The PDK used here is IHP SG13G2 with a modified .lib file: the timing, capacitance and power values were changed, while the .lef, .gds and wire RC files are unchanged. All results below are for the modified .lib, and differ from what the original PDK gives.

===== src/rtl/alu_arbiter_pkg.sv =====
// alu_defs: opcode constants and arbiter state encoding shared by the
// arbiter and the standalone datapath.
package alu_defs;
   localparam logic [1:0] OP_AND = 2'b00;
   localparam logic [1:0] OP_OR  = 2'b01;
   localparam logic [1:0] OP_XOR = 2'b10;
   localparam logic [1:0] OP_ADD = 2'b11;
   typedef enum logic [1:0] {ST_IDLE, ST_EXEC, ST_DONE} state_t;
endpackage


===== src/rtl/alu_arbiter_logic.sv =====
// alu_logic: combinational bitwise/add unit; carry is meaningful only for ADD.
module alu_logic
   import alu_defs::*;
#(
   parameter int WIDTH = 8
) (
   input  logic [1:0]       op,
   input  logic [WIDTH-1:0] a,
   input  logic [WIDTH-1:0] b,
   output logic [WIDTH-1:0] y,
   output logic             carry
);
   logic [WIDTH:0] sum;
   assign sum   = {1'b0, a} + {1'b0, b};
   assign y     = op == OP_AND ? a & b :
                  op == OP_OR  ? a | b :
                  op == OP_XOR ? a ^ b : sum[WIDTH-1:0];
   assign carry = (op == OP_ADD) & sum[WIDTH];
endmodule


===== src/rtl/alu_arbiter.sv =====
// alu_arbiter: round-robin arbiter that serialises NREQ requesters onto one
// alu_logic instance and returns tagged results over a valid/ready port.
module alu_arbiter
   import alu_defs::*;
#(
   parameter int NREQ  = 4,
   parameter int WIDTH = 8,
   parameter int IDW   = 2
) (
   input  logic                  clk,
   input  logic                  rst_n,
   input  logic [NREQ-1:0]       req_valid,
   input  logic [2*NREQ-1:0]     req_op,
   input  logic [WIDTH*NREQ-1:0] req_a,
   input  logic [WIDTH*NREQ-1:0] req_b,
   output logic [NREQ-1:0]       req_ready,
   output logic                  resp_valid,
   input  logic                  resp_ready,
   output logic [IDW-1:0]        resp_id,
   output logic [WIDTH-1:0]      resp_data,
   output logic                  resp_carry
);
   state_t           state_q, state_d;
   logic [IDW-1:0]   last_q, last_d, id_q, id_d, resp_id_q, resp_id_d;
   logic [1:0]       op_q, op_d;
   logic [WIDTH-1:0] a_q, a_d, b_q, b_d, resp_data_q, resp_data_d;
   logic             resp_carry_q, resp_carry_d;
   logic             gnt_any;
   logic [IDW-1:0]   gnt_id;
   logic [WIDTH-1:0] alu_y;
   logic             alu_carry;
   logic [1:0]       op_arr [NREQ];
   logic [WIDTH-1:0] a_arr  [NREQ];
   logic [WIDTH-1:0] b_arr  [NREQ];

   for (genvar i = 0; i < NREQ; i++) begin : g_unpack
      assign op_arr[i] = req_op[2*i +: 2];
      assign a_arr[i]  = req_a[WIDTH*i +: WIDTH];
      assign b_arr[i]  = req_b[WIDTH*i +: WIDTH];
   end

   // Scan downward so the candidate nearest to last+1 is written last and wins.
   always_comb begin
      logic [IDW-1:0] idx;
      idx     = '0;
      gnt_any = 1'b0;
      gnt_id  = '0;
      for (int k = NREQ; k >= 1; k--) begin
         idx = IDW'((int'(last_q) + k) % NREQ);
         if (req_valid[idx]) begin
            gnt_any = 1'b1;
            gnt_id  = idx;
         end
      end
   end

   alu_logic #(.WIDTH(WIDTH)) u_alu (
      .op    (op_q),
      .a     (a_q),
      .b     (b_q),
      .y     (alu_y),
      .carry (alu_carry)
   );

   always_comb begin
      state_d      = state_q;
      last_d       = last_q;
      id_d         = id_q;
      op_d         = op_q;
      a_d          = a_q;
      b_d          = b_q;
      resp_id_d    = resp_id_q;
      resp_data_d  = resp_data_q;
      resp_carry_d = resp_carry_q;
      if (state_q == ST_IDLE && gnt_any) begin
         state_d = ST_EXEC;
         last_d  = gnt_id;
         id_d    = gnt_id;
         op_d    = op_arr[gnt_id];
         a_d     = a_arr[gnt_id];
         b_d     = b_arr[gnt_id];
      end
      if (state_q == ST_EXEC) begin
         state_d      = ST_DONE;
         resp_id_d    = id_q;
         resp_data_d  = alu_y;
         resp_carry_d = alu_carry;
      end
      if (state_q == ST_DONE && resp_ready) state_d = ST_IDLE;
   end

   always_ff @(posedge clk or negedge rst_n) begin
      if (!rst_n) begin
         state_q      <= ST_IDLE;
         last_q       <= IDW'(NREQ - 1);
         id_q         <= '0;
         op_q         <= '0;
         a_q          <= '0;
         b_q          <= '0;
         resp_id_q    <= '0;
         resp_data_q  <= '0;
         resp_carry_q <= 1'b0;
      end else begin
         state_q      <= state_d;
         last_q       <= last_d;
         id_q         <= id_d;
         op_q         <= op_d;
         a_q          <= a_d;
         b_q          <= b_d;
         resp_id_q    <= resp_id_d;
         resp_data_q  <= resp_data_d;
         resp_carry_q <= resp_carry_d;
      end
   end

   assign req_ready  = (state_q == ST_IDLE && gnt_any) ? NREQ'(1) << gnt_id : '0;
   assign resp_valid = state_q == ST_DONE;
   assign resp_id    = resp_id_q;
   assign resp_data  = resp_data_q;
   assign resp_carry = resp_carry_q;
endmodule


===== config.mk =====
export PLATFORM = ihp-sg13g2
export DESIGN_NAME = alu_arbiter
export DESIGN_NICKNAME = d
export VERILOG_FILES = /design/src/rtl/alu_arbiter_pkg.sv /design/src/rtl/alu_arbiter_logic.sv /design/src/rtl/alu_arbiter.sv
export SDC_FILE = /design/constraint.sdc
export NUM_CORES = 1
export LEC_CHECK = 0
export BUFFER_PORTS_ARGS = -buffer_cell sg13g2_buf_4
export CAP_MARGIN = 20
export CORE_ASPECT_RATIO = 1.1
export CORE_MARGIN = 22
export CORE_UTILIZATION = 41
export DETAILED_ROUTE_END_ITERATION = 10
export LIB_FILES = /design/modified/sg13g2_stdcell_typ_1p20V_25C.lib
export PLACE_DENSITY = 0.8
export SLEW_MARGIN = 20
export SYNTH_ARGS = -nofsm -noshare
export SYNTH_HDL_FRONTEND = slang
export SYNTH_SLANG_ARGS = --single-unit

===== constraint.sdc =====
create_clock -name clk -period 1.25 [get_ports clk]
set_input_delay 0.3125 -clock clk [delete_from_list [all_inputs] [get_ports clk]]
set_output_delay 0.3125 -clock clk [all_outputs]
set_load 0.005 [all_outputs]

===== ihp-sg13g2_excerpts/config.mk =====
# From ihp-sg13g2/config.mk (excerpt)
# The design's config.mk overrides what is set with ?=.
export DONT_USE_CELLS += \
sg13g2_lgcp_1 \
sg13g2_sighold \
sg13g2_slgcp_1 \
sg13g2_dfrbp_2
export IO_PLACER_V ?= Metal2
export IO_PLACER_H ?= Metal3
export MIN_ROUTING_LAYER    ?= Metal2
export MAX_ROUTING_LAYER    ?= Metal5

===== ihp-sg13g2_excerpts/tech.lef =====
# From ihp-sg13g2/lef/sg13g2_tech.lef (excerpt)
LAYER Metal1
  TYPE ROUTING ;
  DIRECTION HORIZONTAL ;
  PITCH 0.42 ;
  WIDTH 0.16 ;
END Metal1
LAYER Metal2
  TYPE ROUTING ;
  DIRECTION VERTICAL ;
  PITCH 0.48 ;
  WIDTH 0.20 ;
END Metal2
LAYER Metal3
  TYPE ROUTING ;
  DIRECTION HORIZONTAL ;
  PITCH 0.42 ;
  WIDTH 0.20 ;
END Metal3
LAYER Metal4
  TYPE ROUTING ;
  DIRECTION VERTICAL ;
  PITCH 0.48 ;
  WIDTH 0.20 ;
END Metal4
LAYER Metal5
  TYPE ROUTING ;
  DIRECTION HORIZONTAL ;
  PITCH 0.42 ;
  WIDTH 0.20 ;
END Metal5
# From ihp-sg13g2/lef/sg13g2_stdcell.lef (excerpt)
SITE CoreSite
  CLASS CORE ;
  SIZE 0.48 BY 3.78 ;
END CoreSite

===== ihp-sg13g2_excerpts/setRC.tcl =====
# From ihp-sg13g2/setRC.tcl (excerpt)
# kohm/um and pF/um, for estimates until the routed wires are extracted.
set_layer_rc -layer Metal2 -resistance 2.53519E-03 -capacitance 1.69121E-04
set_layer_rc -layer Metal3 -resistance 1.54329E-03 -capacitance 1.82832E-04
set_layer_rc -layer Metal4 -resistance 6.31424E-04 -capacitance 1.66454E-04
set_layer_rc -layer Metal5 -resistance 6.84051E-04 -capacitance 8.57431E-05
set_wire_rc -signal -resistance 2.07259E-03 -capacitance 1.73072E-04
set_wire_rc -clock -resistance 2.48603E-03 -capacitance 1.44812E-04

===== ihp-sg13g2_excerpts/modified/cells.lib =====
/* Modified .lib (not the original IHP SG13G2 values) */
/* An excerpt, not the whole library; the values are the modified ones that the flow read. Cells:
   for some kinds of gate, the type with the most total area after synthesis of the first run. It
   also covers part of the worst setup path after synthesis of the first run. Delay tables are given
   for some arcs of that path, cut to the rows and columns near its slews and loads. Where several
   tables fit an arc's edges, the slowest sets its delay; tables that set no delay on this path are
   left out. The other tables are samples, cut to their first index points. Other cells, attributes
   and tables are omitted. */
/* /design/modified/sg13g2_stdcell_typ_1p20V_25C.lib (modified) */
library (sg13g2_stdcell_typ_1p20V_25C) {
  delay_model : table_lookup;
  capacitive_load_unit (1,pf);
  leakage_power_unit : "1pW";
  time_unit : "1ns";
  voltage_unit : "1V";
  nom_voltage : 1.2;
  power_lut_template (POWER_7x7ds1) {
    variable_1 : input_transition_time;
    variable_2 : total_output_net_capacitance;
  }
  lu_table_template (TIMING_DELAY_7x7ds1) {
    variable_1 : input_net_transition;
    variable_2 : total_output_net_capacitance;
  }
  power_lut_template (passive_POWER_7x1ds1) {
    variable_1 : input_transition_time;
  }
  cell (sg13g2_a21oi_1) {
    area : 9.072;
    cell_leakage_power : 117.911;
    pin (Y) {
      direction : "output";
      function : "!((A1*A2)+B1)";
      max_capacitance : 0.3;
    }
    pin (A1) {
      direction : "input";
      capacitance : 0.00400851;
    }
    pin (A2) {
      direction : "input";
      capacitance : 0.00405582;
    }
    pin (B1) {
      direction : "input";
      capacitance : 0.00382813;
    }
  }
  cell (sg13g2_a22oi_1) {
    area : 10.8486;
    pin (Y) {
      direction : "output";
      function : "!((A1*A2)+(B1*B2))";
      max_capacitance : 0.3;
      timing () {
        related_pin : "B1";
        timing_sense : negative_unate;
        timing_type : combinational;
        when : "(A1 * !A2)";
        cell_fall (TIMING_DELAY_7x7ds1) {
          index_1 ("0.0186, 0.0966");
          index_2 ("0.001, 0.0234");
          values ( \
            "0.0436113, 0.147101", \
            "0.072232, 0.18845" \
          );
        }
      }
    }
    pin (A1) {
      direction : "input";
      capacitance : 0.0041278;
    }
    pin (A2) {
      direction : "input";
      capacitance : 0.00411727;
    }
    pin (B1) {
      direction : "input";
      capacitance : 0.00404037;
    }
    pin (B2) {
      direction : "input";
      capacitance : 0.00401047;
    }
  }
  cell (sg13g2_and2_1) {
    area : 9.072;
    cell_leakage_power : 125.225;
    pin (X) {
      direction : "output";
      function : "(A*B)";
      max_capacitance : 0.3;
      timing () {
        related_pin : "A";
        timing_sense : positive_unate;
        timing_type : combinational;
        cell_rise (TIMING_DELAY_7x7ds1) {
          index_1 ("0.0186, 0.0966, 0.174");
          index_2 ("0.001, 0.0234");
          values ( \
            "0.051712, 0.105364", \
            "0.07682, 0.131231", \
            "0.0932966, 0.148352" \
          );
        }
      }
    }
    pin (A) {
      direction : "input";
      capacitance : 0.00279682;
    }
    pin (B) {
      direction : "input";
      capacitance : 0.00278973;
    }
  }
  cell (sg13g2_buf_1) {
    area : 7.2576;
    cell_leakage_power : 81.6346;
    pin (X) {
      direction : "output";
      function : "A";
      max_capacitance : 0.3;
      timing () {
        related_pin : "A";
        timing_sense : positive_unate;
        timing_type : combinational;
        cell_rise (TIMING_DELAY_7x7ds1) {
          index_1 ("0.0186, 0.0966, 0.174");
          index_2 ("0.039, 0.0648, 0.108");
          values ( \
            "0.10169, 0.147724, 0.22462", \
            "0.12344, 0.169402, 0.246415", \
            "0.13718, 0.183219, 0.260129" \
          );
        }
      }
    }
    pin (A) {
      direction : "input";
      capacitance : 0.00255763;
    }
  }
  cell (sg13g2_dfrbpq_1) {
    area : 48.9888;
    cell_leakage_power : 530.937;
    pin (Q) {
      direction : "output";
      function : "IQ";
      max_capacitance : 0.3;
      timing () {
        related_pin : "CLK";
        timing_sense : non_unate;
        timing_type : rising_edge;
        cell_rise (TIMING_DELAY_7x7ds1) {
          index_1 ("0.0186, 0.0966, 0.174");
          index_2 ("0.001, 0.0234, 0.039");
          values ( \
            "0.154749, 0.21934, 0.262223", \
            "0.191944, 0.257105, 0.300103", \
            "0.217356, 0.282398, 0.325384" \
          );
        }
      }
    }
    pin (CLK) {
      direction : "input";
      capacitance : 0.00274198;
      internal_power () {
        rise_power (passive_POWER_7x1ds1) {
          index_1 ("0.0186, 0.0966");
          values ( \
            "0.0144713, 0.0139653" \
          );
        }
      }
    }
    pin (D) {
      direction : "input";
      capacitance : 0.00140542;
    }
    pin (RESET_B) {
      direction : "input";
      capacitance : 0.00503579;
    }
    ff (IQ,IQN) {
      clear : "RESET_B'";
      clocked_on : "CLK";
      next_state : "D";
    }
  }
  cell (sg13g2_inv_1) {
    area : 5.4432;
    cell_leakage_power : 52.2927;
    pin (Y) {
      direction : "output";
      function : "!(A)";
      max_capacitance : 0.3;
      timing () {
        related_pin : "A";
        timing_sense : negative_unate;
        timing_type : combinational;
        cell_rise (TIMING_DELAY_7x7ds1) {
          index_1 ("0.0186, 0.0966");
          index_2 ("0.001, 0.0234");
          values ( \
            "0.0195365, 0.0806521", \
            "0.0378417, 0.12101" \
          );
        }
      }
    }
    pin (A) {
      direction : "input";
      capacitance : 0.0028101;
    }
  }
  cell (sg13g2_mux4_1) {
    area : 38.1024;
    cell_leakage_power : 585.869;
    pin (X) {
      direction : "output";
      function : "(A0*(!S0*!S1))+(A1*(S0*!S1))+(A2*(!S0*S1))+(A3*(S0*S1))";
      max_capacitance : 0.3;
      timing () {
        related_pin : "S0";
        timing_sense : negative_unate;
        timing_type : combinational;
        when : "(A2 * !A3 * S1)";
        cell_fall (TIMING_DELAY_7x7ds1) {
          index_1 ("0.174, 0.3294");
          index_2 ("0.001, 0.0234");
          values ( \
            "0.158408, 0.207644", \
            "0.181077, 0.230197" \
          );
        }
      }
      internal_power () {
        related_pin : "S1";
        rise_power (POWER_7x7ds1) {
          index_1 ("0.0186, 0.0966, 0.174");
          index_2 ("0.001, 0.0234");
          values ( \
            "0.00922122, 0.00959223", \
            "0.00958504, 0.0100344", \
            "0.00992226, 0.0102621" \
          );
        }
      }
    }
    pin (A0) {
      direction : "input";
      capacitance : 0.00269893;
    }
    pin (A1) {
      direction : "input";
      capacitance : 0.00267695;
    }
    pin (A2) {
      direction : "input";
      capacitance : 0.00269762;
    }
    pin (A3) {
      direction : "input";
      capacitance : 0.00275753;
    }
    pin (S0) {
      direction : "input";
      capacitance : 0.00800132;
    }
    pin (S1) {
      direction : "input";
      capacitance : 0.00486751;
    }
  }
  cell (sg13g2_nand2_1) {
    area : 7.2576;
    cell_leakage_power : 78.8082;
    pin (Y) {
      direction : "output";
      function : "!(A*B)";
      max_capacitance : 0.3;
      timing () {
        related_pin : "A";
        timing_sense : negative_unate;
        timing_type : combinational;
        cell_rise (TIMING_DELAY_7x7ds1) {
          index_1 ("0.0186, 0.0966, 0.174");
          index_2 ("0.001, 0.0234, 0.039");
          values ( \
            "0.0136308, 0.0521162, 0.0780576", \
            "0.0262234, 0.0777078, 0.104575", \
            "0.0325076, 0.0979848, 0.12806" \
          );
        }
      }
    }
    pin (A) {
      direction : "input";
      capacitance : 0.00308795;
    }
    pin (B) {
      direction : "input";
      capacitance : 0.00318659;
    }
  }
  cell (sg13g2_nor2_1) {
    area : 7.2576;
    cell_leakage_power : 58.0465;
    pin (Y) {
      direction : "output";
      function : "!(A+B)";
      max_capacitance : 0.3;
    }
    pin (A) {
      direction : "input";
      capacitance : 0.00374004;
    }
    pin (B) {
      direction : "input";
      capacitance : 0.00359044;
    }
  }
  cell (sg13g2_nor2b_1) {
    area : 9.072;
    pin (Y) {
      direction : "output";
      function : "!(A+!B_N)";
      max_capacitance : 0.3;
      timing () {
        related_pin : "B_N";
        timing_sense : positive_unate;
        timing_type : combinational;
        cell_rise (TIMING_DELAY_7x7ds1) {
          index_1 ("0.0186, 0.0966");
          index_2 ("0.001, 0.0234");
          values ( \
            "0.0452911, 0.128015", \
            "0.0664203, 0.149301" \
          );
        }
      }
    }
    pin (A) {
      direction : "input";
      capacitance : 0.00359588;
    }
    pin (B_N) {
      direction : "input";
      capacitance : 0.00278709;
    }
  }
  cell (sg13g2_o21ai_1) {
    area : 9.072;
    cell_leakage_power : 89.9144;
    pin (Y) {
      direction : "output";
      function : "!((A1+A2)*B1)";
      max_capacitance : 0.3;
      timing () {
        related_pin : "B1";
        timing_sense : negative_unate;
        timing_type : combinational;
        when : "(!A1 * A2)";
        cell_rise (TIMING_DELAY_7x7ds1) {
          index_1 ("0.0186, 0.0966");
          index_2 ("0.001, 0.0234");
          values ( \
            "0.0199206, 0.0789359", \
            "0.0379939, 0.111915" \
          );
        }
      }
      internal_power () {
        related_pin : "B1";
        rise_power (POWER_7x7ds1) {
          index_1 ("0.0186, 0.0966");
          index_2 ("0.001, 0.0234");
          values ( \
            "0.00172614, 0.00224959", \
            "0.00156982, 0.00200902" \
          );
        }
      }
    }
    pin (A1) {
      direction : "input";
      capacitance : 0.00337155;
    }
    pin (A2) {
      direction : "input";
      capacitance : 0.0033406;
    }
    pin (B1) {
      direction : "input";
      capacitance : 0.00320963;
    }
  }
  cell (sg13g2_or2_1) {
    area : 9.072;
    cell_leakage_power : 111.448;
    pin (X) {
      direction : "output";
      function : "(A+B)";
      max_capacitance : 0.3;
      timing () {
        related_pin : "A";
        timing_sense : positive_unate;
        timing_type : combinational;
        cell_rise (TIMING_DELAY_7x7ds1) {
          index_1 ("0.0186, 0.0966");
          index_2 ("0.001, 0.0234, 0.039");
          values ( \
            "0.0428387, 0.0929792, 0.125988", \
            "0.0710831, 0.121621, 0.154671" \
          );
        }
      }
    }
    pin (A) {
      direction : "input";
      capacitance : 0.00328344;
    }
    pin (B) {
      direction : "input";
      capacitance : 0.00305517;
    }
  }
  cell (sg13g2_xnor2_1) {
    area : 14.5152;
    cell_leakage_power : 227.877;
    pin (Y) {
      direction : "output";
      function : "!(A^B)";
      max_capacitance : 0.3;
      timing () {
        related_pin : "A";
        timing_sense : non_unate;
        timing_type : combinational;
        cell_rise (TIMING_DELAY_7x7ds1) {
          index_1 ("0.0186, 0.0966, 0.174");
          index_2 ("0.001, 0.0234, 0.039");
          values ( \
            "0.0337256, 0.115577, 0.171335", \
            "0.0508014, 0.135521, 0.191505", \
            "0.0614093, 0.152748, 0.209215" \
          );
        }
      }
    }
    pin (A) {
      direction : "input";
      capacitance : 0.00562179;
    }
    pin (B) {
      direction : "input";
      capacitance : 0.00508831;
    }
  }
}

# results with the modified .lib
Use of the excerpt's cells after synthesis of the first run

Instances and area:

| library cell     | number | area (um^2) |
|---|---|---|
| dfrbpq_1         | 35     | 1714.6 |
| mux4_1           | 18     | 685.8 |
| o21ai_1          | 28     | 254.0 |
| a21oi_1          | 20     | 181.4 |
| nand2_1          | 24     | 174.2 |
| buf_1            | 16     | 116.1 |
| nor2_1           | 14     | 101.6 |
| and2_1           | 7      | 63.5 |
| nor2b_1          | 7      | 63.5 |
| inv_1            | 11     | 59.9 |
| a22oi_1          | 5      | 54.2 |
| or2_1            | 5      | 45.4 |
| xnor2_1          | 3      | 43.5 |
| other types (15) | 76     | 1039.7 |
| total            | 269    | 4597.5 |

Slew, load and delay along the worst setup path after synthesis of the first run

Ideal clock, no wire load.

Path kind: input to register
Arrival at the input port: 0.3125 ns

Arc by arc:

| library cell | arc      | edges        | input slew (ns) | fanout | load capacitance (pF) | cell delay (ns) | output arrival (ns) |
|---|---|---|---|---|---|---|---|
| nor2b_1      | B_N to Y | rise to rise | 0.0000          | 2      | 0.0075                | 0.0641          | 0.3766 |
| a21o_1       | B1 to X  | rise to rise | 0.0554          | 1      | 0.0042                | 0.0873          | 0.4639 |
| a22oi_1      | B1 to Y  | rise to fall | 0.0383          | 1      | 0.0031                | 0.0610          | 0.5248 |
| o21ai_1      | B1 to Y  | fall to rise | 0.0637          | 1      | 0.0026                | 0.0352          | 0.5600 |
| buf_1        | A to X   | rise to rise | 0.0503          | 6      | 0.0433                | 0.1182          | 0.6783 |
| buf_1        | A to X   | rise to rise | 0.1178          | 10     | 0.0907                | 0.2194          | 0.8977 |
| mux4_1       | S0 to X  | rise to fall | 0.2403          | 1      | 0.0028                | 0.1719          | 1.0696 |
| mux2_2       | A1 to X  | fall to fall | 0.0252          | 1      | 0.0014                | 0.0736          | 1.1432 |

Arrival time: 1.1432 ns
Required time: 1.1330 ns
Path slack: -0.0103 ns

# results with the modified .lib
==> flow_summary.html, run 1 <==
<table>
<tr><th>Metric</th><th>Value</th></tr>
<tr><th colspan="2">Synth</th></tr>
<tr><td>Dominant synthesized flop cell</td><td>sg13g2_dfrbpq_1</td></tr>
<tr><td>Yosys reg bits</td><td>35</td></tr>
<tr><td>Multiplexer area fraction after synthesis</td><td>0.248</td></tr>
<tr><td>Combinational family with the most area after synthesis</td><td>multiplexers</td></tr>
<tr><td>Area leader, netlist</td><td>sg13g2_dfrbpq_1</td></tr>
<tr><td>Sequential share of the synthesized area</td><td>0.373</td></tr>
<tr><td>Post-synth design cell area</td><td>4600 µm²</td></tr>
<tr><td>Synth Net Count</td><td>348</td></tr>
<tr><td>Total number of yosys warnings</td><td>1</td></tr>
<tr><td>Top-count cell post-synth</td><td>sg13g2_dfrbpq_1</td></tr>
<tr><td>Share of the synthesized netlist area taken by xor and xnor gates</td><td>0.0189</td></tr>
<tr><td>Area share of and/or/nand/nor cells after synthesis</td><td>0.174</td></tr>
<tr><td>Area share of the leading cell type in the synthesized netlist</td><td>0.373</td></tr>
<tr><td>Fraction of the mapped netlist area in compound gates</td><td>0.147</td></tr>
<tr><td>Gate count after technology mapping</td><td>269</td></tr>
<tr><td>Count of cell types in the netlist</td><td>28</td></tr>
<tr><td>Mean area per synthesized cell</td><td>17.1 µm²</td></tr>
<tr><td>Post-synth top cells</td><td>35 x sg13g2_dfrbpq_1, 28 x sg13g2_o21ai_1, 24 x sg13g2_mux2_1, 24 x sg13g2_nand2_1, 20 x sg13g2_a21oi_1</td></tr>
<tr><td>Top cells by area in the synthesized netlist</td><td>sg13g2_dfrbpq_1 37%, sg13g2_mux4_1 15%, sg13g2_mux2_1 9.5%</td></tr>
<tr><th colspan="2">Floorplan</th></tr>
<tr><td>Core Footprint</td><td>11000 µm²</td></tr>
<tr><td>Die height</td><td>155 µm</td></tr>
<tr><td>Tap cell instance count</td><td>0</td></tr>
<tr><td>Number of ports placed on the die boundary</td><td>95</td></tr>
<tr><td>Standard-cell row count</td><td>29</td></tr>
<tr><td>Initial core utilization</td><td>0.416</td></tr>
<tr><td>Die area</td><td>22500 µm²</td></tr>
<tr><td>Die Span X</td><td>145 µm</td></tr>
<tr><th colspan="2">Detailed routing</th></tr>
<tr><td>Aggregate routed wire length</td><td>10900 µm</td></tr>
<tr><td>Remaining number of nets flagged by the antenna check after routing</td><td>0</td></tr>
<tr><td>DRC viols</td><td>0</td></tr>
<tr><td>Routed len/inst</td><td>27.1 µm</td></tr>
<tr><td>Routed vias/inst</td><td>6.11</td></tr>
<tr><td>TritonRoute pass-1 iters</td><td>4</td></tr>
<tr><td>Total vias in the final route</td><td>2452</td></tr>
<tr><td>Initial DRC count</td><td>93</td></tr>
<tr><th colspan="2">Finish</th></tr>
<tr><td>Number of antenna repair diodes</td><td>0</td></tr>
<tr><td>Fraction of layout instances using a drive strength above 1</td><td>0.299</td></tr>
<tr><td>Net count of the finished layout</td><td>477</td></tr>
<tr><td>Post-synthesis to final-layout area growth</td><td>38.2%</td></tr>
<tr><td>Area of all placed cells without fillers</td><td>6350 µm²</td></tr>
<tr><th colspan="2">Global routing</th></tr>
<tr><td>First-pass GRT wire length</td><td>17200 µm</td></tr>
<tr><td>Grt ovf</td><td>0</td></tr>
<tr><td>Initial antenna violation count</td><td>0</td></tr>
<tr><td>GRT Total Usage</td><td>0.0679</td></tr>
<tr><td>Via count of the first global-routing pass</td><td>2543</td></tr>
<tr><td>Pin count of the biggest net entering global routing</td><td>9</td></tr>
<tr><th colspan="2">Clock tree</th></tr>
<tr><td>Worst-case clock buffer depth</td><td>2</td></tr>
<tr><td>CTS hold repair buffers</td><td>0</td></tr>
<tr><td>Reg clk slew, reported paths</td><td>20 ps</td></tr>
<tr><td># clock sinks</td><td>35</td></tr>
<tr><td>Worst-skew pair later-pin latency</td><td>140 ps</td></tr>
<tr><td>CTS tree</td><td>done</td></tr>
<tr><td>TritonCTS Buffers</td><td>9</td></tr>
<tr><td>Count of H-tree levels built during CTS</td><td>3</td></tr>
<tr><td>Root buffer cell</td><td>sg13g2_buf_4</td></tr>
<tr><th colspan="2">Power and ir drop</th></tr>
<tr><td>IR drop worst, VDD</td><td>8.16 mV</td></tr>
<tr><td>Total leakage power</td><td>0.279 µW</td></tr>
<tr><td>Cell Pwr Density</td><td>1190 nW/µm²</td></tr>
<tr><td>Overall power after layout</td><td>7580 µW</td></tr>
<tr><th colspan="2">Timing</th></tr>
<tr><td>Share of the clock period used by the worst path</td><td>0.973</td></tr>
<tr><td>Unrepaired setup endpoints after global routing</td><td>true</td></tr>
<tr><td>Fin. Hold Viols</td><td>0</td></tr>
<tr><td>Transition time of the tightest slew-check pin</td><td>228 ps</td></tr>
<tr><td>Max transition margin</td><td>0.909</td></tr>
<tr><td>Total count of max-transition violations in the final report</td><td>0</td></tr>
<tr><td>Post-route worst hold slack</td><td>257 ps</td></tr>
<tr><td>Final-report setup violation count</td><td>0</td></tr>
<tr><td>Max-fanout violation count</td><td>0</td></tr>
<tr><td>F_max</td><td>822 MHz</td></tr>
<tr><td>Setup skew after layout</td><td>4.19 ps</td></tr>
<tr><td>Minimum period implied by the final worst setup slack</td><td>1220 ps</td></tr>
<tr><th colspan="2">Placed design</th></tr>
<tr><td>Placed inst area</td><td>6150 µm²</td></tr>
<tr><td>Global placer's final weighted congestion</td><td>0.605</td></tr>
<tr><td>Sum of net half-perimeters after detailed placement</td><td>9200 µm</td></tr>
<tr><td>Port Buffer Count</td><td>94</td></tr>
<tr><th colspan="2">Critical path</th></tr>
<tr><td>Max Fanout on Critical Path</td><td>4</td></tr>
<tr><td>WS Path Type</td><td>primary input to output port</td></tr>
<tr><td>Critical path launch point type</td><td>primary input</td></tr>
<tr><td>Reg-to-reg setup timing slack</td><td>110 ps</td></tr>
<tr><td>Worst Path Required</td><td>940 ps</td></tr>
<tr><td>Worst Path Arrival</td><td>900 ps</td></tr>
<tr><td>Critical path endpoint category</td><td>output port</td></tr>
<tr><th colspan="2">Run</th></tr>
<tr><td>Max_cap viols</td><td>0</td></tr>
<tr><th colspan="2">Outcome</th></tr>
<tr><td>Outcome</td><td>completed</td></tr>
<tr><th colspan="2">Hold path</th></tr>
<tr><td>Worst Hold Class</td><td>flop to flop</td></tr>
</table>
[cell families (layout without fill, tap and decap cells)]
group,Yosys count,after routing
buffers and inverters,27,159
xor gates and xnor gates,6,6
DFF,35,35
muxes,43,43
AOI/OAI and AO/OA,67,67
and+or+nand+nor,91,91
[report_power, final]
part / switching, µW / internal, µW
logic: 1670 / 1990
registers: 342 / 3040
clock network: 262 / 279
[placed cells by master (no fill, tap or decap), types with 11 or more instances in the layout]
master / count
sg13g2_a21oi_1: 20
sg13g2_buf_1: 34
sg13g2_buf_4: 104
sg13g2_dfrbpq_1: 34
sg13g2_inv_1: 11
sg13g2_mux2_1: 24
sg13g2_mux4_1: 18
sg13g2_nand2_1: 24
sg13g2_nor2_1: 13
sg13g2_o21ai_1: 28
[state kept, by name, summed over array words and instances, names as in the netlist]
signal	flops
resp_carry	1
resp_data	8
b_q	8
resp_id	2
id_q	2
last_q	2
a_q	8
op_q	2
state_q	2
[area by class of cell]
type | count | area (µm²)
multi-input combinational | 207 | 2710
clock buffer | 14 | 176
inverter | 11 | 59.9
timing repair buffer | 134 | 1690
sequential | 35 | 1720
fill | 576 | 4700
[critical path: stages]
cell and delay (ps):
sg13g2_buf_4 40, sg13g2_nor2b_2 50, sg13g2_a21o_1 110, sg13g2_a22oi_1 100, sg13g2_o21ai_1 100, sg13g2_nor3_1 110, sg13g2_buf_4 70
[final timing paths]
kind                                   start           end  cells after the start
max in group asynchronous              rst_n        a_q[0]                      3
min in group asynchronous              rst_n  resp_data[6]                      1
worst min register to register  resp_data[1]  resp_data[1]                      2
worst max register to register        b_q[1]  resp_data[7]                      8
worst min-delay path            resp_data[1]  resp_data[1]                      2
worst max-delay path            req_valid[3]  req_ready[2]                      7
[metal layers]
layer | GRT usage | up-vias | wire length [µm] | part of all wire
Metal5 | 0 | - | 0 | 0
Metal4 | 0.00168 | 0 | 273 | 0.025
Metal3 | 0.107 | 55 | 4910 | 0.45
Metal2 | 0.173 | 1090 | 5680 | 0.52
Metal1 | - | 1307 | - | -
[through the flow]
stage / cells / util / worst slack, ps / setup TNS [ps]
after floorplan: 269 / - / 24.4 / 0
after global placement: 385 / 0.557 / 44.1 / 0
after detailed placement: 385 / 0.557 / 20.4 / 0
after CTS: 399 / 0.573 / 33.7 / 0
after global routing: 401 / 0.575 / -37.7 / -122
final: 401 / 0.575 / 33.3 / 0
[what timing repair did]
item | in CTS | in global routing
gates cloned | 0 | 0
setup endpoints to repair | 1 | 4
pin swaps | 0 | 2
gates resized for setup | 1 | 2
setup buffers | 0 | 2
Note: power is estimated with default switching activity, not from simulation.
==> run 2: changes to the inputs <==
--- a/config.mk
+++ b/config.mk
@@ -5,7 +5,7 @@
 export SDC_FILE = /design/constraint.sdc
 export NUM_CORES = 1
 export LEC_CHECK = 0
-export BUFFER_PORTS_ARGS = -buffer_cell sg13g2_buf_4
+export BUFFER_PORTS_ARGS = -buffer_cell sg13g2_buf_2
 export CAP_MARGIN = 20
 export CORE_ASPECT_RATIO = 1.1
 export CORE_MARGIN = 22
# results with the modified .lib
==> run 2 against run 1 <==
Fmax is 0.28% higher. Count of clock-buffer cells in the layout is the same. Global-route usage decreased by 0.24 points. Total power is 0.40% lower. Final cell count rose by 1.0%. Die area did not move. Routed wire length grew 1.2%. Non-clock buffer count grew 4. Critical path depth up 1. First-iteration DRC count up 110%. Clock power rose by 0.9%. Hold slack lost 6.6 ps. Largest cell class unchanged. Highest routed layer unchanged.
==> flow_summary.html, run 2 (synthesized netlist as in run 1, its figures left out) <==
<table>
<tr><th>Metric</th><th>Value</th></tr>
<tr><th colspan="2">Outcome</th></tr>
<tr><td>Outcome</td><td>completed (unchanged)</td></tr>
<tr><th colspan="2">Timing</th></tr>
<tr><td>Final-report setup violation count</td><td>0 (unchanged)</td></tr>
<tr><td>Fin. Hold Viols</td><td>0 (unchanged)</td></tr>
<tr><td>Max transition margin</td><td>0.920 (was 0.909)</td></tr>
<tr><td>Max-fanout violation count</td><td>0 (unchanged)</td></tr>
<tr><td>F_max</td><td>824 MHz (was 822 MHz)</td></tr>
<tr><td>Min setup slack post-route</td><td>36.7 ps (was 33.3 ps)</td></tr>
<tr><td>Minimum period implied by the final worst setup slack</td><td>1210 ps (was 1220 ps)</td></tr>
<tr><td>Setup skew after layout</td><td>3.85 ps (was 4.19 ps)</td></tr>
<tr><td>Share of the clock period used by the worst path</td><td>0.971 (was 0.973)</td></tr>
<tr><td>Transition time of the tightest slew-check pin</td><td>201 ps (was 228 ps)</td></tr>
<tr><td>Total count of max-transition violations in the final report</td><td>0 (unchanged)</td></tr>
<tr><th colspan="2">Hold path</th></tr>
<tr><td>Number of cells on the worst hold path</td><td>2 (unchanged)</td></tr>
<tr><td>Worst Hold Class</td><td>flop to flop (unchanged)</td></tr>
<tr><td>Origin of the worst min-delay path</td><td>resp_data[3] (was resp_data[1])</td></tr>
<tr><th colspan="2">Critical path</th></tr>
<tr><td>Worst Path Required</td><td>940 ps (about the same)</td></tr>
<tr><td>Worst Path Arrival</td><td>900 ps (about the same)</td></tr>
<tr><td>Critical-path cell with the highest stage delay</td><td>sg13g2_a221oi_1 (was sg13g2_a21o_1)</td></tr>
<tr><td>Max Fanout on Critical Path</td><td>5 (was 4)</td></tr>
<tr><td>Cell-by-cell listing of the critical path</td><td>buf_2 &gt; inv_1 &gt; a221oi_1 &gt; o21ai_1 &gt; o21ai_1 &gt; nand2_1 &gt; nor2_1 &gt; buf_2 (was buf_4 &gt; nor2b_2 &gt; a21o_1 &gt; a22oi_1 &gt; o21ai_1 &gt; nor3_1 &gt; buf_4)</td></tr>
<tr><td>Critical path endpoint category</td><td>output port (unchanged)</td></tr>
<tr><td>Gate family responsible for the most delay along the worst path</td><td>compound AO/OA/AOI/OAI gates (unchanged)</td></tr>
<tr><td>Buffers &amp; Inverters on Critical Path</td><td>3 (was 2)</td></tr>
<tr><td>Stages on worst setup path</td><td>8 (was 7)</td></tr>
<tr><td>Timing startpoint of the critical path</td><td>req_valid[1] (was req_valid[3])</td></tr>
<tr><td>WS Path Type</td><td>primary input to output port (unchanged)</td></tr>
<tr><td>Critical path launch point type</td><td>primary input (unchanged)</td></tr>
<tr><td>Delay contributed by the slowest stage of the critical path</td><td>170 ps (was 110 ps)</td></tr>
<tr><td>Reg2reg start</td><td>last_q[1] (was b_q[1])</td></tr>
<tr><td>Worst Reg2Reg Path Length in Cells</td><td>9 (was 8)</td></tr>
<tr><th colspan="2">Floorplan</th></tr>
<tr><td>Die Span X</td><td>145 µm (unchanged)</td></tr>
<tr><td>Standard-cell row count</td><td>29 (unchanged)</td></tr>
<tr><td>Tap cell instance count</td><td>0 (unchanged)</td></tr>
<tr><td>Initial core utilization</td><td>0.416 (unchanged)</td></tr>
<tr><td>Die area</td><td>22500 µm² (unchanged)</td></tr>
<tr><td>Number of ports placed on the die boundary</td><td>95 (unchanged)</td></tr>
<tr><td>Core Footprint</td><td>11000 µm² (unchanged)</td></tr>
<tr><td>Die height</td><td>155 µm (unchanged)</td></tr>
<tr><th colspan="2">Finish</th></tr>
<tr><td>Final-layout fill cell count</td><td>630 (was 576)</td></tr>
<tr><td>Net count of the finished layout</td><td>481 (was 477)</td></tr>
<tr><td>Fraction of layout instances using a drive strength above 1</td><td>0.301 (was 0.299)</td></tr>
<tr><td>Fraction of the core area covered by cells at the end of the flow</td><td>0.533 (was 0.575)</td></tr>
<tr><td>Most frequent cells in the layout</td><td>103 x sg13g2_buf_2, 36 x sg13g2_buf_1, 34 x sg13g2_dfrbpq_1, 28 x sg13g2_o21ai_1 (was 104 x sg13g2_buf_4, 34 x sg13g2_dfrbpq_1, 34 x sg13g2_buf_1, 28 x sg13g2_o21ai_1)</td></tr>
<tr><td>Non-filler cells, final</td><td>405 (was 401)</td></tr>
<tr><td>Post-synthesis to final-layout area growth</td><td>28.2% (was 38.2%)</td></tr>
<tr><td>Number of antenna repair diodes</td><td>0 (unchanged)</td></tr>
<tr><td>Commonest non-fill, non-tap cell in the layout</td><td>sg13g2_buf_2 (was sg13g2_buf_4)</td></tr>
<tr><th colspan="2">Placed design</th></tr>
<tr><td>Post-Place Worst Slack</td><td>-20.4 ps (was 20.4 ps)</td></tr>
<tr><td>Instance count after placement with tap cells included</td><td>384 (was 385)</td></tr>
<tr><td>Global placer's final weighted congestion</td><td>0.607 (was 0.605)</td></tr>
<tr><td>Sum of net half-perimeters after detailed placement</td><td>9140 µm (was 9200 µm)</td></tr>
<tr><td>Port Buffer Count</td><td>94 (unchanged)</td></tr>
<tr><th colspan="2">Clock tree</th></tr>
<tr><td>Root buffer cell</td><td>sg13g2_buf_4 (unchanged)</td></tr>
<tr><td>Count of H-tree levels built during CTS</td><td>3 (unchanged)</td></tr>
<tr><td>TritonCTS Buffers</td><td>9 (unchanged)</td></tr>
<tr><td>Worst-skew pair later-pin latency</td><td>130 ps (was 140 ps)</td></tr>
<tr><td>Worst-case clock buffer depth</td><td>2 (unchanged)</td></tr>
<tr><td>Reg clk slew, reported paths</td><td>20 ps (about the same)</td></tr>
<tr><td>CTS tree</td><td>done (unchanged)</td></tr>
<tr><td># clock sinks</td><td>35 (unchanged)</td></tr>
<tr><td>CTS hold repair buffers</td><td>0 (unchanged)</td></tr>
<tr><th colspan="2">Global routing</th></tr>
<tr><td>GRT Total Usage</td><td>0.0656 (was 0.0679)</td></tr>
<tr><td>Pin count of the biggest net entering global routing</td><td>9 (unchanged)</td></tr>
<tr><td>Grt ovf</td><td>0 (unchanged)</td></tr>
<tr><td>Initial antenna violation count</td><td>0 (unchanged)</td></tr>
<tr><td>Via count of the first global-routing pass</td><td>2526 (was 2543)</td></tr>
<tr><td>First-pass GRT wire length</td><td>16600 µm (was 17200 µm)</td></tr>
<tr><th colspan="2">Power and ir drop</th></tr>
<tr><td>Share of power burned in combinational logic</td><td>0.482 (about the same)</td></tr>
<tr><td>Clk network pwr share</td><td>0.072 (was 0.071)</td></tr>
<tr><td>Switching Fraction</td><td>0.307 (was 0.300)</td></tr>
<tr><td>Share of power burned in registers</td><td>0.446 (about the same)</td></tr>
<tr><td>Switching pwr</td><td>2320 µW (was 2280 µW)</td></tr>
<tr><td>Int Power</td><td>5230 µW (was 5310 µW)</td></tr>
<tr><td>Cell Pwr Density</td><td>1280 nW/µm² (was 1190 nW/µm²)</td></tr>
<tr><td>IR drop worst, VDD</td><td>22.1 mV (was 8.16 mV)</td></tr>
<tr><td>Total leakage power</td><td>0.289 µW (was 0.279 µW)</td></tr>
<tr><th colspan="2">Detailed routing</th></tr>
<tr><td>Routed len/inst</td><td>27.1 µm (about the same)</td></tr>
<tr><td>Post-route Metal2 wirelength</td><td>5710 µm (was 5680 µm)</td></tr>
<tr><td>Wire length on Metal3</td><td>4870 µm (was 4910 µm)</td></tr>
<tr><td>Initial DRC count</td><td>194 (was 93)</td></tr>
<tr><td>Routed vias/inst</td><td>6.17 (was 6.11)</td></tr>
<tr><td>Aggregate routed wire length</td><td>11000 µm (was 10900 µm)</td></tr>
<tr><td>TritonRoute pass-1 iters</td><td>4 (unchanged)</td></tr>
<tr><td>DRC viols</td><td>0 (unchanged)</td></tr>
<tr><td>Remaining number of nets flagged by the antenna check after routing</td><td>0 (unchanged)</td></tr>
<tr><td>Detail Route Metal4 WL</td><td>418 µm (was 273 µm)</td></tr>
<tr><td>Total vias in the final route</td><td>2498 (was 2452)</td></tr>
<tr><th colspan="2">Run</th></tr>
<tr><td>Max_cap viols</td><td>0 (unchanged)</td></tr>
</table>
## run 2: changes by cell type in the layout (fill, tap and decap cells not counted), sizes merged
cell and change:
buf +4
## run 2: cell type report
| type | count | area (µm²) | share of cell area |
|---|---|---|---|
| sequential | 35 | 1720 | 0.291 |
| multi-input combinational | 207 | 2710 | 0.461 |
| inverter | 11 | 59.9 | 0.0102 |
| timing repair buffer | 138 | 1230 | 0.208 |
| clock buffer | 14 | 176 | 0.0299 |
## run 2: power by group through the flow
stage / Clock [µW] / Sequential (µW) / Combinational, µW
floorplan: 0 / 3340 / 2670
global placement: 0 / 3370 / 3410
detailed placement: 0 / 3390 / 3520
CTS: 564 / 3380 / 3540
global route: 607 / 3430 / 3950
finish: 547 / 3370 / 3640
## run 2: path summary, 6_finish.rpt
path | slack [ps] | end
max reg2reg | 110 | op_q[1]
max | 40 | req_ready[0]
min | 250 | resp_data[3]
min in group asynchronous | 370 | last_q[1]
min reg2reg | 250 | resp_data[3]
max in group asynchronous | 620 | resp_data[2]
## run 2: metal layers
metal / share of wire / vias to the layer above / track usage
Metal1: - / 1312 / -
Metal2: 0.52 / 1115 / 0.165
Metal3: 0.44 / 71 / 0.102
Metal4: 0.038 / 0 / 0.00399
Metal5: 0 / - / 0
## run 2: worst register-to-register path, stage by stage, from the launching register on
cell and delay [ps]:
sg13g2_dfrbpq_2 200, sg13g2_buf_8 50, sg13g2_a221oi_1 150, sg13g2_o21ai_1 60, sg13g2_o21ai_1 90, sg13g2_buf_1 80, sg13g2_buf_2 90, sg13g2_buf_1 140
sg13g2_mux4_1 100, sg13g2_mux2_1 60
## run 2: timing repair
action / in CTS / in global routing
setup buffers: 0 / 7
endpoints found under the hold margin: 0 / 0
resized for setup: 0 / 3
endpoints found under the setup margin: 0 / 5
## run 2: per-stage QoR
| stage | hold slack, ps | cell area, µm² | setup TNS (ps) | power (µW) |
|---|---|---|---|---|
| 2_1_floorplan | 242 | 4600 | 0 | 6010 |
| 3_3_place_gp | 244 | 5640 | 0 | 6780 |
| 3_5_place_dp | 249 | 5640 | -107 | 6910 |
| 4_1_cts | 256 | 5820 | 0 | 7480 |
| 5_1_grt | 266 | 5890 | -13.1 | 7990 |
| 6_report | 250 | 5890 | 0 | 7550 |
==> run 3: changes to the inputs <==
--- a/config.mk
+++ b/config.mk
@@ -5,14 +5,14 @@
 export SDC_FILE = /design/constraint.sdc
 export NUM_CORES = 1
 export LEC_CHECK = 0
-export BUFFER_PORTS_ARGS = -buffer_cell sg13g2_buf_2
 export CAP_MARGIN = 20
 export CORE_ASPECT_RATIO = 1.1
 export CORE_MARGIN = 22
 export CORE_UTILIZATION = 41
 export DETAILED_ROUTE_END_ITERATION = 10
+export DONT_BUFFER_PORTS = 1
 export LIB_FILES = /design/modified/sg13g2_stdcell_typ_1p20V_25C.lib
-export PLACE_DENSITY = 0.8
+export PLACE_DENSITY = 0.69
 export SLEW_MARGIN = 20
 export SYNTH_ARGS = -nofsm -noshare
 export SYNTH_HDL_FRONTEND = slang
# results with the modified .lib
==> run 3 against run 2 <==
Critical path depth unchanged. Global-route usage decreased by 0.64 points. Die area stayed put. Sequential share of layout area is 5.4 points higher. Count of clock-buffer cells in the layout unchanged. Highest routed layer unchanged.
==> flow_summary.html, run 3 (synthesized netlist as in run 1, its figures left out) <==
<table>
<tr><th>Metric</th><th>Value</th></tr>
<tr><th colspan="2">Outcome</th></tr>
<tr><td>Outcome</td><td>completed (unchanged)</td></tr>
<tr><th colspan="2">Critical path</th></tr>
<tr><td>Worst Reg2Reg Path Length in Cells</td><td>8 (was 9)</td></tr>
<tr><td>Max Fanout on Critical Path</td><td>4 (was 5)</td></tr>
<tr><td>Worst reg2reg path endpoint</td><td>resp_data[4] (was op_q[1])</td></tr>
<tr><td>Critical path launch point type</td><td>flop (was primary input)</td></tr>
<tr><td>Worst Path Required</td><td>1280 ps (was 940 ps)</td></tr>
<tr><td>Critical path endpoint category</td><td>flop (was output port)</td></tr>
<tr><td>WS Path Type</td><td>flop to flop (was primary input to output port)</td></tr>
<tr><td>Worst Path Arrival</td><td>1180 ps (was 900 ps)</td></tr>
<tr><td>Reg-to-reg setup timing slack</td><td>100 ps (was 110 ps)</td></tr>
<tr><td>Reg2reg start</td><td>b_q[0] (was last_q[1])</td></tr>
<tr><th colspan="2">Timing</th></tr>
<tr><td>F_max</td><td>868 MHz (was 824 MHz)</td></tr>
<tr><td>Min setup slack post-route</td><td>98.2 ps (was 36.7 ps)</td></tr>
<tr><td>Total count of max-transition violations in the final report</td><td>0 (unchanged)</td></tr>
<tr><td>Unrepaired setup endpoints after global routing</td><td>false</td></tr>
<tr><td>Max-fanout violation count</td><td>0 (unchanged)</td></tr>
<tr><td>Final-report setup violation count</td><td>0 (unchanged)</td></tr>
<tr><td>Setup skew after layout</td><td>6.24 ps (was 3.85 ps)</td></tr>
<tr><td>Transition time of the tightest slew-check pin</td><td>191 ps (was 201 ps)</td></tr>
<tr><td>Setup TNS</td><td>0 ps (unchanged)</td></tr>
<tr><td>Fin. Hold Viols</td><td>0 (unchanged)</td></tr>
<tr><td>Max transition margin</td><td>0.924 (was 0.920)</td></tr>
<tr><td>Minimum period implied by the final worst setup slack</td><td>1150 ps (was 1210 ps)</td></tr>
<tr><td>Share of the clock period used by the worst path</td><td>0.921 (was 0.971)</td></tr>
<tr><th colspan="2">Global routing</th></tr>
<tr><td>GRT Total Usage</td><td>0.0591 (was 0.0656)</td></tr>
<tr><td>Grt ovf</td><td>0 (unchanged)</td></tr>
<tr><td>First-pass GRT wire length</td><td>14600 µm (was 16600 µm)</td></tr>
<tr><td>Initial antenna violation count</td><td>0 (unchanged)</td></tr>
<tr><td>Via count of the first global-routing pass</td><td>2184 (was 2526)</td></tr>
<tr><td>Pin count of the biggest net entering global routing</td><td>36 (was 9)</td></tr>
<tr><th colspan="2">Floorplan</th></tr>
<tr><td>Core Footprint</td><td>11000 µm² (unchanged)</td></tr>
<tr><td>Die area</td><td>22500 µm² (unchanged)</td></tr>
<tr><td>Initial core utilization</td><td>0.416 (unchanged)</td></tr>
<tr><td>Number of ports placed on the die boundary</td><td>95 (unchanged)</td></tr>
<tr><td>Die height</td><td>155 µm (unchanged)</td></tr>
<tr><td>Tap cell instance count</td><td>0 (unchanged)</td></tr>
<tr><td>Die Span X</td><td>145 µm (unchanged)</td></tr>
<tr><td>Standard-cell row count</td><td>29 (unchanged)</td></tr>
<tr><th colspan="2">Finish</th></tr>
<tr><td>Most frequent cells in the layout</td><td>34 x sg13g2_dfrbpq_1, 29 x sg13g2_buf_1, 28 x sg13g2_o21ai_1, 24 x sg13g2_nand2_1, 24 x sg13g2_mux2_1 (was 103 x sg13g2_buf_2, 36 x sg13g2_buf_1, 34 x sg13g2_dfrbpq_1, 28 x sg13g2_o21ai_1)</td></tr>
<tr><td>Commonest non-fill, non-tap cell in the layout</td><td>sg13g2_dfrbpq_1 (was sg13g2_buf_2)</td></tr>
<tr><td>Non-filler cells, final</td><td>304 (was 405)</td></tr>
<tr><td>Net count of the finished layout</td><td>380 (was 481)</td></tr>
<tr><td>Final-layout fill cell count</td><td>651 (was 630)</td></tr>
<tr><td>Fraction of layout instances using a drive strength above 1</td><td>0.0855 (was 0.301)</td></tr>
<tr><td>Post-synthesis to final-layout area growth</td><td>8.25% (was 28.2%)</td></tr>
<tr><td>Number of antenna repair diodes</td><td>0 (unchanged)</td></tr>
<tr><th colspan="2">Clock tree</th></tr>
<tr><td>Count of H-tree levels built during CTS</td><td>3 (unchanged)</td></tr>
<tr><td>Root buffer cell</td><td>sg13g2_buf_4 (unchanged)</td></tr>
<tr><td>Reg clk slew, reported paths</td><td>30 ps (was 20 ps)</td></tr>
<tr><td>CTS hold repair buffers</td><td>0 (unchanged)</td></tr>
<tr><td>Worst-skew pair later-pin latency</td><td>140 ps (was 130 ps)</td></tr>
<tr><td>TritonCTS Buffers</td><td>9 (unchanged)</td></tr>
<tr><td>Worst-case clock buffer depth</td><td>2 (unchanged)</td></tr>
<tr><td># clock sinks</td><td>35 (unchanged)</td></tr>
<tr><td>CTS tree</td><td>done (unchanged)</td></tr>
<tr><th colspan="2">Detailed routing</th></tr>
<tr><td>Remaining number of nets flagged by the antenna check after routing</td><td>0 (unchanged)</td></tr>
<tr><td>Routed vias/inst</td><td>6.97 (was 6.17)</td></tr>
<tr><td>Detail Route Metal4 WL</td><td>315 µm (was 418 µm)</td></tr>
<tr><td>Routed len/inst</td><td>32.0 µm (was 27.1 µm)</td></tr>
<tr><td>TritonRoute pass-1 iters</td><td>4 (unchanged)</td></tr>
<tr><td>Initial DRC count</td><td>123 (was 194)</td></tr>
<tr><td>DRC viols</td><td>0 (unchanged)</td></tr>
<tr><td>Total vias in the final route</td><td>2119 (was 2498)</td></tr>
<tr><td>Aggregate routed wire length</td><td>9730 µm (was 11000 µm)</td></tr>
<tr><td>Post-route Metal2 wirelength</td><td>5090 µm (was 5710 µm)</td></tr>
<tr><td>Wire length on Metal3</td><td>4320 µm (was 4870 µm)</td></tr>
<tr><th colspan="2">Placed design</th></tr>
<tr><td>Instance count after placement with tap cells included</td><td>287 (was 384)</td></tr>
<tr><td>Sum of net half-perimeters after detailed placement</td><td>8030 µm (was 9140 µm)</td></tr>
<tr><td>Global placer's final weighted congestion</td><td>0.609 (was 0.607)</td></tr>
<tr><td>Post-Place Worst Slack</td><td>46.2 ps (was -20.4 ps)</td></tr>
<tr><td>Port Buffer Count</td><td>0 (was 94)</td></tr>
<tr><th colspan="2">Run</th></tr>
<tr><td>Max_cap viols</td><td>0 (unchanged)</td></tr>
<tr><th colspan="2">Hold path</th></tr>
<tr><td>Worst Hold Class</td><td>primary input to asynchronous set/reset pin (was flop to flop)</td></tr>
</table>
-- run 3: stage by stage --
stage               area [µm²]  hold slack (ps)  utilization
floorplan                 4600              242            -
global placement          4780              261        0.432
detailed placement        4780              263        0.432
CTS                       4950              269        0.448
global route              4980              270        0.450
finish                    4980              265        0.450
-- run 3: how the worst max path moves through the flow --
stage | start | end | depth (start not counted)
after floorplan | req_valid[3] | req_ready[3] | 8
after global placement | req_valid[3] | b_q[7] | 8
after detailed placement | req_valid[3] | b_q[7] | 8
after CTS | last_q[1] | req_ready[2] | 5
after global routing | last_q[1] | req_ready[2] | 5
final | b_q[0] | resp_data[4] | 8
-- run 3: worst max-delay path, stage by stage (launching register included) --
cell and delay, ps:
sg13g2_dfrbpq_1 200, sg13g2_a21o_1 160, sg13g2_a221oi_1 150, sg13g2_buf_1 90, sg13g2_o21ai_1 90, sg13g2_buf_2 70
sg13g2_and2_1 60, sg13g2_a221oi_1 150, sg13g2_o21ai_1 60
-- run 3: area by class of cell --
class / instances / area [µm²] / area share
clock buffer: 14 / 176 / 0.0354
inverter: 11 / 59.9 / 0.0120
multi-input combinational: 207 / 2710 / 0.544
sequential: 35 / 1720 / 0.345
timing repair buffer: 37 / 318 / 0.0638
-- run 3: per-layer routing --
| layer | vias to the layer above | part of all wire | global-route usage |
|---|---|---|---|
| Metal4 | 0 | 0.032 | 0.00231 |
| Metal3 | 50 | 0.44 | 0.0901 |
| Metal1 | 1109 | - | - |
| Metal5 | - | 0 | 0 |
| Metal2 | 960 | 0.52 | 0.153 |
-- run 3: repair_timing --
action,CTS,global route
endpoints found under the hold margin,0,0
setup buffers,0,3
resized for setup,0,1
endpoints found under the setup margin,0,3
Power of run 3 is left out: the tool's default activity adds up to more than one toggle a clock period on the data nets, which glitch-free logic cannot reach.
